[src/rtl/pwm_fade_ctrl.sv]
// pwm_fade_ctrl: drives a PWM instance so its duty cycle ramps from 0 to full,
// holds, ramps back to 0, holds, and repeats while enabled.
//
// Ports
//   i_clk            clock, rising edge
//   i_rst_n          synchronous active-low reset
//   i_enable         1 runs the fade, 0 returns to IDLE at once
//   i_cfg_valid      qualifies i_top/i_step/i_hold (accepted in IDLE only)
//   i_top            PWM period minus one
//   i_step           compare change per PWM cycle
//   i_hold           extra PWM cycles spent at each extreme
//   i_cycle_end      end-of-period pulse from the PWM instance
//   o_top            top value to the PWM instance
//   o_top_valid      one-cycle pulse: o_top is new
//   o_compare        compare value to the PWM instance (0 .. top+1)
//   o_compare_valid  one-cycle pulse: o_compare changed
//   o_busy           1 in every state except IDLE
//
// state     | meaning
// IDLE      | stopped, compare 0, configuration writes accepted
// RAMP_UP   | compare += step per PWM cycle, saturating at top+1
// HOLD_HIGH | compare held at top+1 for hold+1 PWM cycles
// RAMP_DOWN | compare -= step per PWM cycle, saturating at 0
// HOLD_LOW  | compare held at 0 for hold+1 PWM cycles

module pwm_fade_ctrl #(
   parameter int RESOLUTION = 8,
   parameter int HOLD_WIDTH = 8
) (
   input  logic                  i_clk,
   input  logic                  i_rst_n,
   input  logic                  i_enable,
   input  logic                  i_cfg_valid,
   input  logic [RESOLUTION-1:0] i_top,
   input  logic [RESOLUTION-1:0] i_step,
   input  logic [HOLD_WIDTH-1:0] i_hold,
   input  logic                  i_cycle_end,
   output logic [RESOLUTION-1:0] o_top,
   output logic                  o_top_valid,
   output logic [RESOLUTION:0]   o_compare,
   output logic                  o_compare_valid,
   output logic                  o_busy
);

   typedef enum logic [2:0] {
      IDLE      = 3'd0,
      RAMP_UP   = 3'd1,
      HOLD_HIGH = 3'd2,
      RAMP_DOWN = 3'd3,
      HOLD_LOW  = 3'd4
   } state_t;

   localparam logic [RESOLUTION:0]   CMP_ONE  = 1;
   localparam logic [RESOLUTION-1:0] STEP_ONE = 1;
   localparam logic [HOLD_WIDTH-1:0] HOLD_ONE = 1;

   state_t                state_q, state_d;
   logic [RESOLUTION-1:0] top_q, top_d;
   logic [RESOLUTION-1:0] step_q, step_d;
   logic [HOLD_WIDTH-1:0] hold_q, hold_d;
   logic [HOLD_WIDTH-1:0] hold_cnt_q, hold_cnt_d;
   logic [RESOLUTION:0]   cmp_q, cmp_d;
   logic                  top_vld_q, top_vld_d;
   logic                  cmp_vld_q, cmp_vld_d;
   // Set while in reset so the first cycle out of reset re-announces
   // both top and compare to the PWM instance.
   logic                  resync_q;

   logic [RESOLUTION:0]   cmp_max;
   logic [RESOLUTION:0]   step_ext;
   logic [RESOLUTION+1:0] sum_up;

   // Extra headroom bit so top+1 plus a large step never wraps.
   assign cmp_max  = {1'b0, top_q} + CMP_ONE;
   assign step_ext = {1'b0, step_q};
   assign sum_up   = {1'b0, cmp_q} + {2'b00, step_q};

   always_comb begin
      state_d    = state_q;
      top_d      = top_q;
      step_d     = step_q;
      hold_d     = hold_q;
      hold_cnt_d = hold_cnt_q;
      cmp_d      = cmp_q;
      top_vld_d  = resync_q;
      cmp_vld_d  = resync_q;

      if (state_q == IDLE) begin
         // A write wins over a start; the start is re-evaluated next cycle
         // against the freshly latched step.
         if (i_cfg_valid) begin
            top_d     = i_top;
            step_d    = i_step;
            hold_d    = i_hold;
            top_vld_d = 1'b1;
         end else if (i_enable && (step_q != '0)) begin
            state_d = RAMP_UP;
         end
      end else if (!i_enable) begin
         state_d   = IDLE;
         cmp_d     = '0;
         cmp_vld_d = 1'b1;
      end else if (i_cycle_end) begin
         unique case (state_q)
            RAMP_UP: begin
               if (sum_up >= {1'b0, cmp_max}) begin
                  cmp_d      = cmp_max;
                  state_d    = HOLD_HIGH;
                  hold_cnt_d = hold_q;
               end else begin
                  cmp_d = sum_up[RESOLUTION:0];
               end
            end
            HOLD_HIGH: begin
               if (hold_cnt_q == '0) state_d = RAMP_DOWN;
               else                  hold_cnt_d = hold_cnt_q - HOLD_ONE;
            end
            RAMP_DOWN: begin
               if (cmp_q <= step_ext) begin
                  cmp_d      = '0;
                  state_d    = HOLD_LOW;
                  hold_cnt_d = hold_q;
               end else begin
                  cmp_d = cmp_q - step_ext;
               end
            end
            HOLD_LOW: begin
               if (hold_cnt_q == '0) state_d = RAMP_UP;
               else                  hold_cnt_d = hold_cnt_q - HOLD_ONE;
            end
            default: state_d = IDLE;
         endcase
         if (cmp_d != cmp_q) cmp_vld_d = 1'b1;
      end
   end

   always_ff @(posedge i_clk) begin
      if (!i_rst_n) begin
         state_q    <= IDLE;
         top_q      <= '1;
         step_q     <= STEP_ONE;
         hold_q     <= '0;
         hold_cnt_q <= '0;
         cmp_q      <= '0;
         top_vld_q  <= 1'b0;
         cmp_vld_q  <= 1'b0;
         resync_q   <= 1'b1;
      end else begin
         state_q    <= state_d;
         top_q      <= top_d;
         step_q     <= step_d;
         hold_q     <= hold_d;
         hold_cnt_q <= hold_cnt_d;
         cmp_q      <= cmp_d;
         top_vld_q  <= top_vld_d;
         cmp_vld_q  <= cmp_vld_d;
         resync_q   <= 1'b0;
      end
   end

   assign o_top           = top_q;
   assign o_top_valid     = top_vld_q;
   assign o_compare       = cmp_q;
   assign o_compare_valid = cmp_vld_q;
   assign o_busy          = (state_q != IDLE);

endmodule
[config.mk]
export PLATFORM = asap7
export DESIGN_NAME = pwm_fade_ctrl
export DESIGN_NICKNAME = d
export VERILOG_FILES = /design/src/rtl/pwm_fade_ctrl.sv
export SDC_FILE = /design/constraint.sdc
export NUM_CORES = 1
export LEC_CHECK = 0
export ABC_AREA = 1
export BUFFER_PORTS_ARGS = -buffer_cell BUFx2_ASAP7_75t_R
export CAP_MARGIN = 10
export CORE_AREA = 1.5 1.5 14.5 14.7
export CORNER = BC
export DETAILED_ROUTE_END_ITERATION = 10
export DIE_AREA = 0 0 16 16.2
export HOLD_SLACK_MARGIN = 15.0
export MAX_ROUTING_LAYER = M5
export SLEW_MARGIN = 20
export SYNTH_ARGS = -nofsm -noshare
export SYNTH_HDL_FRONTEND = slang
export SYNTH_SLANG_ARGS = --single-unit
export TNS_END_PERCENT = 5
[constraint.sdc]
# times in ps, capacitances in fF
create_clock -name i_clk -period 598 [get_ports i_clk]
set_input_delay 0 -clock i_clk [delete_from_list [all_inputs] [get_ports i_clk]]
set_output_delay 0 -clock i_clk [all_outputs]
set_load 1 [all_outputs]
==> flow_summary.ini, run 1 <==
[outcome]
status = completed

[sta]
rsz0062_at_grt = no
min_period_over_period_pct = 77.27
fin_worst_skew_ps = 3.972
hold_viol_final = 0
slew_headroom_pct = 34.88
drv_slew = 0
fin_setup_tns_ps = 0
finalSetupViolCount = 0
fin_crit_ps = 462.0
timing.fmax_ghz = 2.164
worstMarginPinSlew_ps = 208.4

[power_and_ir_drop]
power_density_nw_per_um2 = 12670
power.total_mw = 0.9043
leakagePower_nw = 45.51
peakVddDrop_mv = 2.199

[global_routing]
grt_overflow = 0
grt_max_degree = 34
grt_use_total_pct = 8.513
grt_pass1_wl_mm = 2.193
grt_pass1_vias = 4509
grt_use_m4_pct = 1.652
grt.m3_usage_pct = 13.60
grtUsagem2_pct = 14.67
top_usage_layer = M2

[finish]
nets = 675
antenna_cells = 0
fill_cells = 849
area_growth_pct = 24.29
drive_gt1_share_pct = 42.77

[drt]
dr.pass1.iters = 4
route.vias.total = 4719
drtAntennaViolNets = 0
viasPerCell = 6.386
wl_mm = 1.381
first_iter_violations = 69
routedWlPerCell_um = 1.869
drc = 0

[logic_synthesis]
synth_flop_cell = DFFHQNx1
synthArstFlopShare_pct = 0
avgSynthCellArea_um2 = 0.1161
yosys-top-cells-count = 65 x INVx1, 56 x NOR2x1, 47 x AO21x1, 47 x DFFHQNx1, 44 x NAND2x1
ys_seq_elements = 47
synth_fp_nets = 528
syn_area_um2 = 57.45
ys_seq_area_share_pct = 23.86
synth_top_area_share_pct = 23.86
synth_area_leaders = DFFHQNx1 24%, NOR2x1 8.5%, AOI21x1 8.1%, XOR2x2 7.8%, AO21x1 7.2%
synth.most_common_cell = INVx1
synth_warnings = 1
synth_cells = 495
yosysUniqueCellTypes = 35
synth_top_area_cell = DFFHQNx1

[clock_network]
clkTransAtPathRegs_ps = 25
cts_tree = built
cts.sinks = 47
clk_latency_ps = 48
h-tree-depth = 2
numCtsBuffers = 5
cts_resized = 0
clk_path_buf_depth = 2
cts-root-buf = BUFx4

[floorplan]
die_area_um2 = 259.2
die_w_um = 16
rows = 48
die_y_um = 16.20
fp.coreArea_um2 = 168.0
pin_count = 49
initial_core_util_pct = 34.20

[run]
drv_cap = 0

[hold_path]
hold_class = in -> reg

[worst_setup_path]
cp.required_ps = 632
crit_arrival_ps = 496
critPathKind = reg -> reg
cp-start-kind = register
worstPathMaxFanout = 12
end_kind = register

[place]
portBuffers = 48
place_congestion = 0.5896
dp_hpwl_mm = 1.017
==> path summary, 6_finish.rpt <==
kind / from / end / slack [ps] / cells after the start
setup / recovery: o_compare[1] / o_compare_valid / 136 / 21
hold / removal: i_hold[2] / hold_q[2] / 18 / 6
setup reg to reg: o_compare[1] / o_compare_valid / 136 / 21
hold reg to reg: resync_q / o_top_valid / 38 / 1
==> registers in the layout, indices dropped and copies added, names as in the netlist <==
name / cells
o_compare: 9
hold_cnt_q: 8
hold_q: 8
o_top: 8
step_q: 8
state_q: 3
o_compare_valid: 1
o_top_valid: 1
resync_q: 1
==> critical path, cell delays in order, from the launching register on <==
cell and delay [ps]:
DFFHQNx1 62, INVx1 33, FAx1 26, AOI21x1 15, INVx1 9, AOI21x1 18, INVx1 12, OAI21x1 17
FAx1 39, AOI21x1 17, INVx1 12, NOR3x1 14, AOI21x1 43, INVx2 28, NAND2x1 16, AOI21x1 13
XOR2x2 22, NAND2x1 11, NOR2x1 9, NAND2x1 9, OAI21x1 9, AOI21x1 10
==> layer usage <==
| metal | vias up | wire (um) |
|---|---|---|
| M6 | 0 | 0 |
| M4 | 35 | 92 |
| M1 | 1912 | - |
| M3 | 178 | 675 |
| M2 | 2594 | 571 |
| M5 | 0 | 42 |
| M7 | - | 0 |
==> timing repair <==
| item | CTS | global route |
|---|---|---|
| setup buffers | 0 | 0 |
| endpoints found under the hold margin | 37 | 0 |
| hold buffers | 114 | 0 |
==> cell usage in the layout (no fill, tap or decap), drive strengths merged <==
| cell type | n |
|---|---|
| BUF | 168 |
| INV | 72 |
| NOR2 | 59 |
| AO21 | 48 |
| DFFHQN | 47 |
| NAND2 | 45 |
| AOI21 | 40 |
| OA21 | 35 |
| XOR2 | 29 |
| OAI21 | 28 |
| AND3 | 13 |
| OA211 | 11 |
| AND2 | 8 |
| XNOR2 | 5 |
| AO32 | 5 |
| NAND3 | 4 |
| OR2 | 4 |
| FA | 4 |
| MAJ | 3 |
| OAI22 | 3 |
| NOR3 | 3 |
| AOI22 | 2 |
| OR5 | 2 |
| AOI211 | 1 |
| AOI221 | 1 |
| AO22 | 1 |
| OR4 | 1 |
| CKINVDC | 1 |
==> power breakdown <==
part           switching (mW)  internal [mW]  total (mW)  leakage, nW
logic                   0.327          0.270       0.597         37.1
registers              0.0406          0.170       0.211         7.38
clock network          0.0498         0.0462      0.0960         1.05
total                   0.417          0.487       0.904         45.5
==> kinds of logic after synthesis <==
| group | share of synthesized area [%] |
|---|---|
| AO/OA/AOI/OAI | 32.77 |
| XOR/XNOR | 9.518 |
| adder cells (fa/ha/maj) | 2.107 |
| buffers and inverters | 9.162 |
| flip-flops | 23.86 |
| AND/OR/NAND/NOR | 22.59 |
==> layout make-up <==
cell class,instances,area (um^2),share of cell area [%]
inverters,71,3.193,4.472
repair buffers,162,11.81,16.54
multi-input cells,355,38.48,53.89
flip-flops and latches,47,13.71,19.20
well taps,96,2.799,3.921
clock buffers,6,0.9477,1.327
clock inverters,2,0.4666,0.6535
==> metrics by stage <==
step | std cells | cell area, um^2 | util [%] | hold slack, ps | setup WS, ps
2_1_floorplan | 495 | 57.45 | - | 5.571 | 207.6
3_3_place_gp | 617 | 61.67 | 36.72 | 17.19 | 157.9
3_5_place_dp | 617 | 61.67 | 36.72 | 17.22 | 146.8
4_1_cts | 739 | 71.40 | 42.51 | 16.85 | 139.2
5_1_grt | 739 | 71.40 | 42.51 | 17.07 | 114.5
6_report | 739 | 71.40 | 42.51 | 17.99 | 136.0
Power figures use the tool's default switching activity.
==> run 2, diff against run 1 <==
--- a/config.mk
+++ b/config.mk
@@ -5,13 +5,13 @@
 export SDC_FILE = /design/constraint.sdc
 export NUM_CORES = 1
 export LEC_CHECK = 0
-export ABC_AREA = 1
+export ABC_AREA = 0
 export BUFFER_PORTS_ARGS = -buffer_cell BUFx2_ASAP7_75t_R
 export CAP_MARGIN = 10
-export CORE_AREA = 1.5 1.5 14.5 14.7
+export CORE_AREA = 1.5 1.5 14 14.2
 export CORNER = BC
 export DETAILED_ROUTE_END_ITERATION = 10
-export DIE_AREA = 0 0 16 16.2
+export DIE_AREA = 0 0 15.5 15.7
 export HOLD_SLACK_MARGIN = 15.0
 export MAX_ROUTING_LAYER = M5
 export SLEW_MARGIN = 20
==> constraint.sdc (replaced) <==
# times in ps, capacitances in fF
create_clock -name i_clk -period 440 [get_ports i_clk]
set_input_delay 0 -clock i_clk [delete_from_list [all_inputs] [get_ports i_clk]]
set_output_delay 0 -clock i_clk [all_outputs]
set_load 1 [all_outputs]
==> run 2 against run 1 <==
Net effect:
- wire length decreased by 5.8%
- power down 38%
- sequential cell count did not move
- highest routed layer unchanged
- worst setup slack got worse by 110 ps
- via count is 4.0% lower
- global-route usage decreased by 0.17 points
- first-iteration DRC count fell by 7.2%
- clock power barely moved
- register-to-register slack got worse by 110 ps
- synthesized cell count fell by 10%
- clock-buffer cell count is the same
- utilization increased by 1.0 points
- largest power group unchanged
==> flow_summary.ini, run 2 <==
[clock_network]
clkTransAtPathRegs_ps = 23
cts_tree = built
cts-root-buf = BUFx4
clk_latency_ps = 45
clk_path_buf_depth = 2
cts.sinks = 47
h-tree-depth = 2
numCtsBuffers = 5
cts_resized = 0

[place]
place_congestion = 0.6265
portBuffers = 48
dp_hpwl_um = 975.9

[hold_path]
hold_class = in -> reg
hold_path_depth = 6
min_from = i_step[0]
hold_end = step_q[0]

[finish]
nets = 624
final_common_cell = BUFx2
mostFrequentLayoutCells = 153 x BUFx2, 50 x AO21x1, 47 x DFFHQNx1, 43 x INVx1, 26 x NAND2x1
largest_reg_flops = 9
drive_gt1_share_pct = 52.03
antenna_cells = 0
fill_cells = 781
area_growth_pct = 25.47

[worst_setup_path]
worstPathMaxFanout = 7
end_kind = register
cp_slowest_cell = DFFHQNx1
rr_startpoint = step_q[1]
crit_arrival_ps = 452
cpPeakStageDelay_ps = 49
cp_top_family = compound AO/OA/AOI/OAI gates
crit_cells = 16
cp.required_ps = 477
crit_chain = INVx1 -> FAx1 -> MAJx2 -> AOI21x1 -> AO221x1 -> FAx1 -> AO21x1 -> AO21x1 -> NAND2x1 -> OAI21x1 -> AO21x1 -> OA21x2 -> OAI21x1 -> AND5x1 -> OA21x2 -> BUFx2
critPathBufInv = 2
r2r_cells = 16
r2r_slack_ps = 25
timing.rr.end = state_q[1]
crit_top_cell = AO21x1
cp-start-kind = register
critPathKind = reg -> reg

[run]
drv_cap = 0

[sta]
min_period_over_period_pct = 94.22
fin_worst_skew_ps = 3.955
fin_setup_tns_ps = 0
hold_viol_final = 0
drv_slew = 0
worstMarginPinSlew_ps = 121.1
finalSetupViolCount = 0
slew_headroom_pct = 62.17
fin_hold_ws_ps = 16.36
timing.fmax_ghz = 2.412
fin_crit_ps = 414.6
rsz0062_at_grt = no

[drt]
wl_m2_um = 545
dr.pass1.iters = 4
wl_mm = 1.301
route.m4.wl_um = 101
drc = 0
viasPerCell = 6.626
route.vias.total = 4532
routedWlPerCell_um = 1.902
drtAntennaViolNets = 0
first_iter_violations = 64
dr_wl_m3_um = 613

[global_routing]
grt_overflow = 0
grt_use_total_pct = 8.346
grt_max_degree = 30
grt_pass1_vias = 4172
grt_pass1_wl_mm = 2.050

[power_and_ir_drop]
pwr-share-seq_pct = 35.0
clockPowerShare_pct = 17.2
combPwrFrac_pct = 47.8
swShare_pct = 36.75
power_density_nw_per_um2 = 8288
peakVddDrop_mv = 2.133
internal-power_mw = 0.3535
leakagePower_nw = 46.40
p_sw_mw = 0.2054

[logic_synthesis]
synthArstFlopShare_pct = 0
ys_seq_area_share_pct = 25.49
yosys-top-cells-count = 50 x AO21x1, 47 x DFFHQNx1, 43 x INVx1
synth_flop_cell = DFFHQNx1
synth_cells = 444
ys_seq_elements = 47
yosysUniqueCellTypes = 41
synth.most_common_cell = AO21x1
synth_top_area_cell = DFFHQNx1
synth_warnings = 1
synth_top_area_share_pct = 25.49
avgSynthCellArea_um2 = 0.1211
synth_area_leaders = DFFHQNx1 25%, AO21x1 8.1%, XNOR2x2 7.2%, OA211x2 4.6%, NAND2x1 4.2%
synth_fp_nets = 477
syn_area_um2 = 53.76

[floorplan]
die_y_um = 15.70
initial_core_util_pct = 34.70
pin_count = 49
fp.coreArea_um2 = 154.9
die_w_um = 15.50
die_area_um2 = 243.4
rows = 46

[outcome]
status = completed
## run 2: cell types whose count changed in the layout (fill, tap and decap cells not counted), moves of 18 or more
cell,previous run,this run
AOI21x1,40,11
OA21x2,35,17
XNOR2x2,5,24
OAI21x1,28,7
INVx1,65,43
BUFx3,0,18
NAND2x1,44,26
XOR2x2,28,6
NOR2x1,56,21
## run 2: worst max path at each step
stage                 startpoint         endpoint  slack [ps]
floorplan           o_compare[1]  o_compare_valid          16
finish                 step_q[1]       state_q[1]          25
CTS                    step_q[1]       state_q[1]           4
detailed placement     step_q[1]  o_compare_valid          12
global placement       step_q[1]  o_compare_valid          20
global route           step_q[1]       state_q[1]          12
## run 2: logic make-up after synthesis
kind of cell | count (synthesis) | synth area share [%]
compound gates | 141 | 29.18
xor+xnor | 32 | 9.601
fa+ha+maj | 19 | 5.180
buf+inv | 76 | 8.435
flops | 47 | 25.49
simple gates | 129 | 22.10
## run 2: final cells by class
cell class	count	area [um^2]	area share [%]
clock inverters	2	0.1895	0.2810
clock buffers	6	0.6269	0.9295
multi-input cells	321	35.52	52.66
well taps	92	2.683	3.978
flip-flops and latches	47	13.71	20.32
inverters	45	1.997	2.962
repair buffers	171	12.73	18.87
## run 2: what timing repair did
item                                    CTS  global route
endpoints found under the hold margin    41             0
hold buffers                            105             0
endpoints found under the setup margin    0             3
setup buffers                             0             2
## run 2: power groups by stage
stage	logic (mW)	registers, mW	clock network [mW]
floorplan	0.215	0.197	0
global placement	0.239	0.202	0
detailed placement	0.239	0.202	0
CTS	0.267	0.195	0.0976
global route	0.279	0.196	0.101
finish	0.267	0.195	0.0962
## run 2: metrics by stage
stage	worst slack, ps	utilization, %	cell area (um^2)	total power, mW	std cells
after detailed placement	12.28	37.95	58.80	0.4408	569
after global routing	12.38	43.53	67.45	0.5764	684
final	25.45	43.53	67.45	0.5590	684
after global placement	19.65	37.95	58.80	0.4406	569
after CTS	4.056	43.42	67.27	0.5595	682
after floorplan	16.24	-	53.76	0.4112	444
## run 2: worst register-to-register path: stages, from the launching register on
cell and delay (ps):
DFFHQNx1 49, INVx1 17, FAx1 28, MAJx2 23, AOI21x1 11, AO221x1 30, FAx1 39, AO21x1 22
AO21x1 19, NAND2x1 13, OAI21x1 23, AO21x1 28, OA21x2 22, OAI21x1 18, AND5x1 34, OA21x2 16
BUFx2 12
## run 2: metal layers
layer	global-route usage (%)	up-vias	share of wire, %
M5	1.859	0	3.2
M3	12.74	219	47
M4	1.213	33	7.8
M7	-	-	0
M1	-	1834	-
M2	15.21	2446	42
M6	-	0	0
==> run 3, diff against run 2 <==
--- a/config.mk
+++ b/config.mk
@@ -5,15 +5,16 @@
 export SDC_FILE = /design/constraint.sdc
 export NUM_CORES = 1
 export LEC_CHECK = 0
-export ABC_AREA = 0
+export ABC_AREA = 1
 export BUFFER_PORTS_ARGS = -buffer_cell BUFx2_ASAP7_75t_R
 export CAP_MARGIN = 10
-export CORE_AREA = 1.5 1.5 14 14.2
+export CORE_AREA = 1.5 1.5 14.5 14.7
 export CORNER = BC
 export DETAILED_ROUTE_END_ITERATION = 10
-export DIE_AREA = 0 0 15.5 15.7
+export DIE_AREA = 0 0 16 16.2
 export HOLD_SLACK_MARGIN = 15.0
 export MAX_ROUTING_LAYER = M5
+export SETUP_SLACK_MARGIN = 15.0
 export SLEW_MARGIN = 20
 export SYNTH_ARGS = -nofsm -noshare
 export SYNTH_HDL_FRONTEND = slang
==> run 3 against run 2 <==
Net effect:
- largest cell class unchanged
- worst setup slack gained 16 ps
- global-route usage increased by 0.40 points
- via count up 5.5%
- wire length is 8.3% higher
- critical path depth is 5 higher
- register-to-register slack better by 16 ps
- hold slack better by 1.9 ps
- utilization is 0.64 points lower
- final cell count is 9.6% higher
- clock power up 10%
- maximum frequency rose by 4.0%
==> flow_summary.ini, run 3 (same netlist as run 1, synthesis figures left out) <==
[floorplan]
die_w_um = 16
die_y_um = 16.20
initial_core_util_pct = 34.20
die_area_um2 = 259.2
pin_count = 49
fp.coreArea_um2 = 168.0
rows = 48

[worst_setup_path]
r2r_slack_ps = 41
cp-start-kind = register
rr_startpoint = step_q[1]
cp_top_family = compound AO/OA/AOI/OAI gates
cpPeakStageDelay_ps = 51
end_kind = register
crit_arrival_ps = 433
cp_slowest_cell = DFFHQNx1
worstPathMaxFanout = 6
cp.required_ps = 474
crit_top_cell = AOI21x1
critPathBufInv = 5
r2r_cells = 21
critPathKind = reg -> reg
timing.rr.end = o_compare_valid
crit_chain = INVx1 -> FAx1 -> AOI21x1 -> INVx1 -> AOI21x1 -> INVx1 -> OAI21x1 -> FAx1 -> AOI21x1 -> INVx1 -> NOR3x1 -> AOI21x1 -> BUFx3 -> AOI21x1 -> AOI21x1 -> XOR2x2 -> NAND2x1 -> NOR2x1 -> NAND2x1 -> OAI21x1 -> AOI21x1

[power_and_ir_drop]
power_density_nw_per_um2 = 16910
peakVddDrop_mv = 3.089
leakagePower_nw = 46.58

[clock_network]
cts_tree = built
clkTransAtPathRegs_ps = 27
cts_resized = 0
clk_latency_ps = 48
cts.sinks = 47
clk_path_buf_depth = 2
h-tree-depth = 2
numCtsBuffers = 5
cts-root-buf = BUFx4

[finish]
mostFrequentLayoutCells = 162 x BUFx2, 65 x INVx1, 56 x NOR2x1, 47 x AO21x1, 47 x DFFHQNx1
nets = 686
fin_area_um2 = 72.04
drive_gt1_share_pct = 43.73
antenna_cells = 0
largest_reg_flops = 9
area_growth_pct = 25.41
final_common_cell = BUFx2

[sta]
rsz0062_at_grt = no
slew_headroom_pct = 62.14
hold_viol_final = 0
fin_crit_ps = 398.7
drv_slew = 0
finalSetupViolCount = 0
fin_setup_tns_ps = 0
timing.fmax_ghz = 2.508
fin_worst_skew_ps = 4.095
min_period_over_period_pct = 90.61
worstMarginPinSlew_ps = 121.2

[hold_path]
hold_path_depth = 6
hold_class = in -> reg
hold_end = hold_q[3]
min_from = i_hold[3]

[drt]
first_iter_violations = 100
routedWlPerCell_um = 1.879
viasPerCell = 6.372
wl_mm = 1.409
drtAntennaViolNets = 0
route.vias.total = 4779
drc = 0
dr.pass1.iters = 4

[place]
dp_hpwl_mm = 1.047
post_dp_cell_area_um2 = 62.46
portBuffers = 48
place_congestion = 0.6078

[outcome]
status = completed

[global_routing]
grt_max_degree = 23
grt_pass1_vias = 4634
grt_overflow = 0
grt_use_total_pct = 8.747
grt_pass1_wl_mm = 2.284

[run]
drv_cap = 0
run 3: cell types whose count changed in the layout (fill, tap and decap cells not counted), moves of 18 or more:
cell and change:
NOR2x1 +35, AOI21x1 +29, INVx1 +22, XOR2x2 +22
OAI21x1 +21, XNOR2x2 -19, NAND2x1 +18, OA21x2 +18
run 3: what timing repair did:
item                                    4_1_cts  5_1_grt
hold buffers                                114        0
setup buffers                                 0        2
endpoints found under the setup margin        0        1
hold endpoints to repair                     37        0
run 3: cell type report:
class                           instances  area [um^2]
Clock buffer                            5       0.5103
Clock inverter                          3       0.5832
Fill cell                             838        95.92
Inverter                               71        3.193
Multi-Input combinational cell        355        38.48
Sequential cell                        47        13.71
Tap cell                               96        2.799
Timing Repair Buffer                  173        12.77
run 3: worst max path at each step:
stage | cells past startpoint | slack, ps | from | to
2_1_floorplan | 22 | 50 | o_compare[1] | o_compare_valid
3_3_place_gp | 21 | 46 | step_q[1] | o_compare_valid
3_5_place_dp | 20 | 39 | o_top[0] | o_compare_valid
4_1_cts | 20 | 32 | o_top[0] | o_compare_valid
5_1_grt | 21 | 27 | step_q[1] | o_compare_valid
6_report | 21 | 41 | step_q[1] | o_compare_valid
run 3: per-stage QoR:
stage	utilization, %	std cells	total power, mW	setup slack [ps]	hold WS, ps
6_report	42.89	750	1.218	41.34	18.29
5_1_grt	42.89	750	1.264	27.00	17.17
4_1_cts	42.79	748	1.209	31.52	17.18
3_5_place_dp	37.19	626	1.047	38.69	17.20
3_3_place_gp	37.19	626	1.043	45.80	17.07
2_1_floorplan	-	495	0.9678	49.64	5.571
run 3: worst min-delay path: stages:
cell	delay, ps
BUFx2	11
BUFx2	12
BUFx2	12
BUFx2	12
OA211x2	20
BUFx2	13
run 3: report_power, final:
group | internal, mW | total (mW) | switching, mW | leakage, nW
clock | 0.0352 | 0.106 | 0.0709 | 0.703
combinational | 0.377 | 0.828 | 0.451 | 38.5
sequential | 0.232 | 0.283 | 0.0519 | 7.38
run 3: per-layer routing:
| metal | vias up | wire length [um] | track usage, % | share of wire [%] |
|---|---|---|---|---|
| M7 | - | 0 | - | 0 |
| M6 | 0 | 0 | - | 0 |
| M5 | 0 | 35 | 1.341 | 2.5 |
| M4 | 33 | 92 | 1.592 | 6.5 |
| M3 | 209 | 714 | 14.51 | 51 |
| M2 | 2603 | 567 | 14.88 | 40 |
| M1 | 1934 | - | - | - |
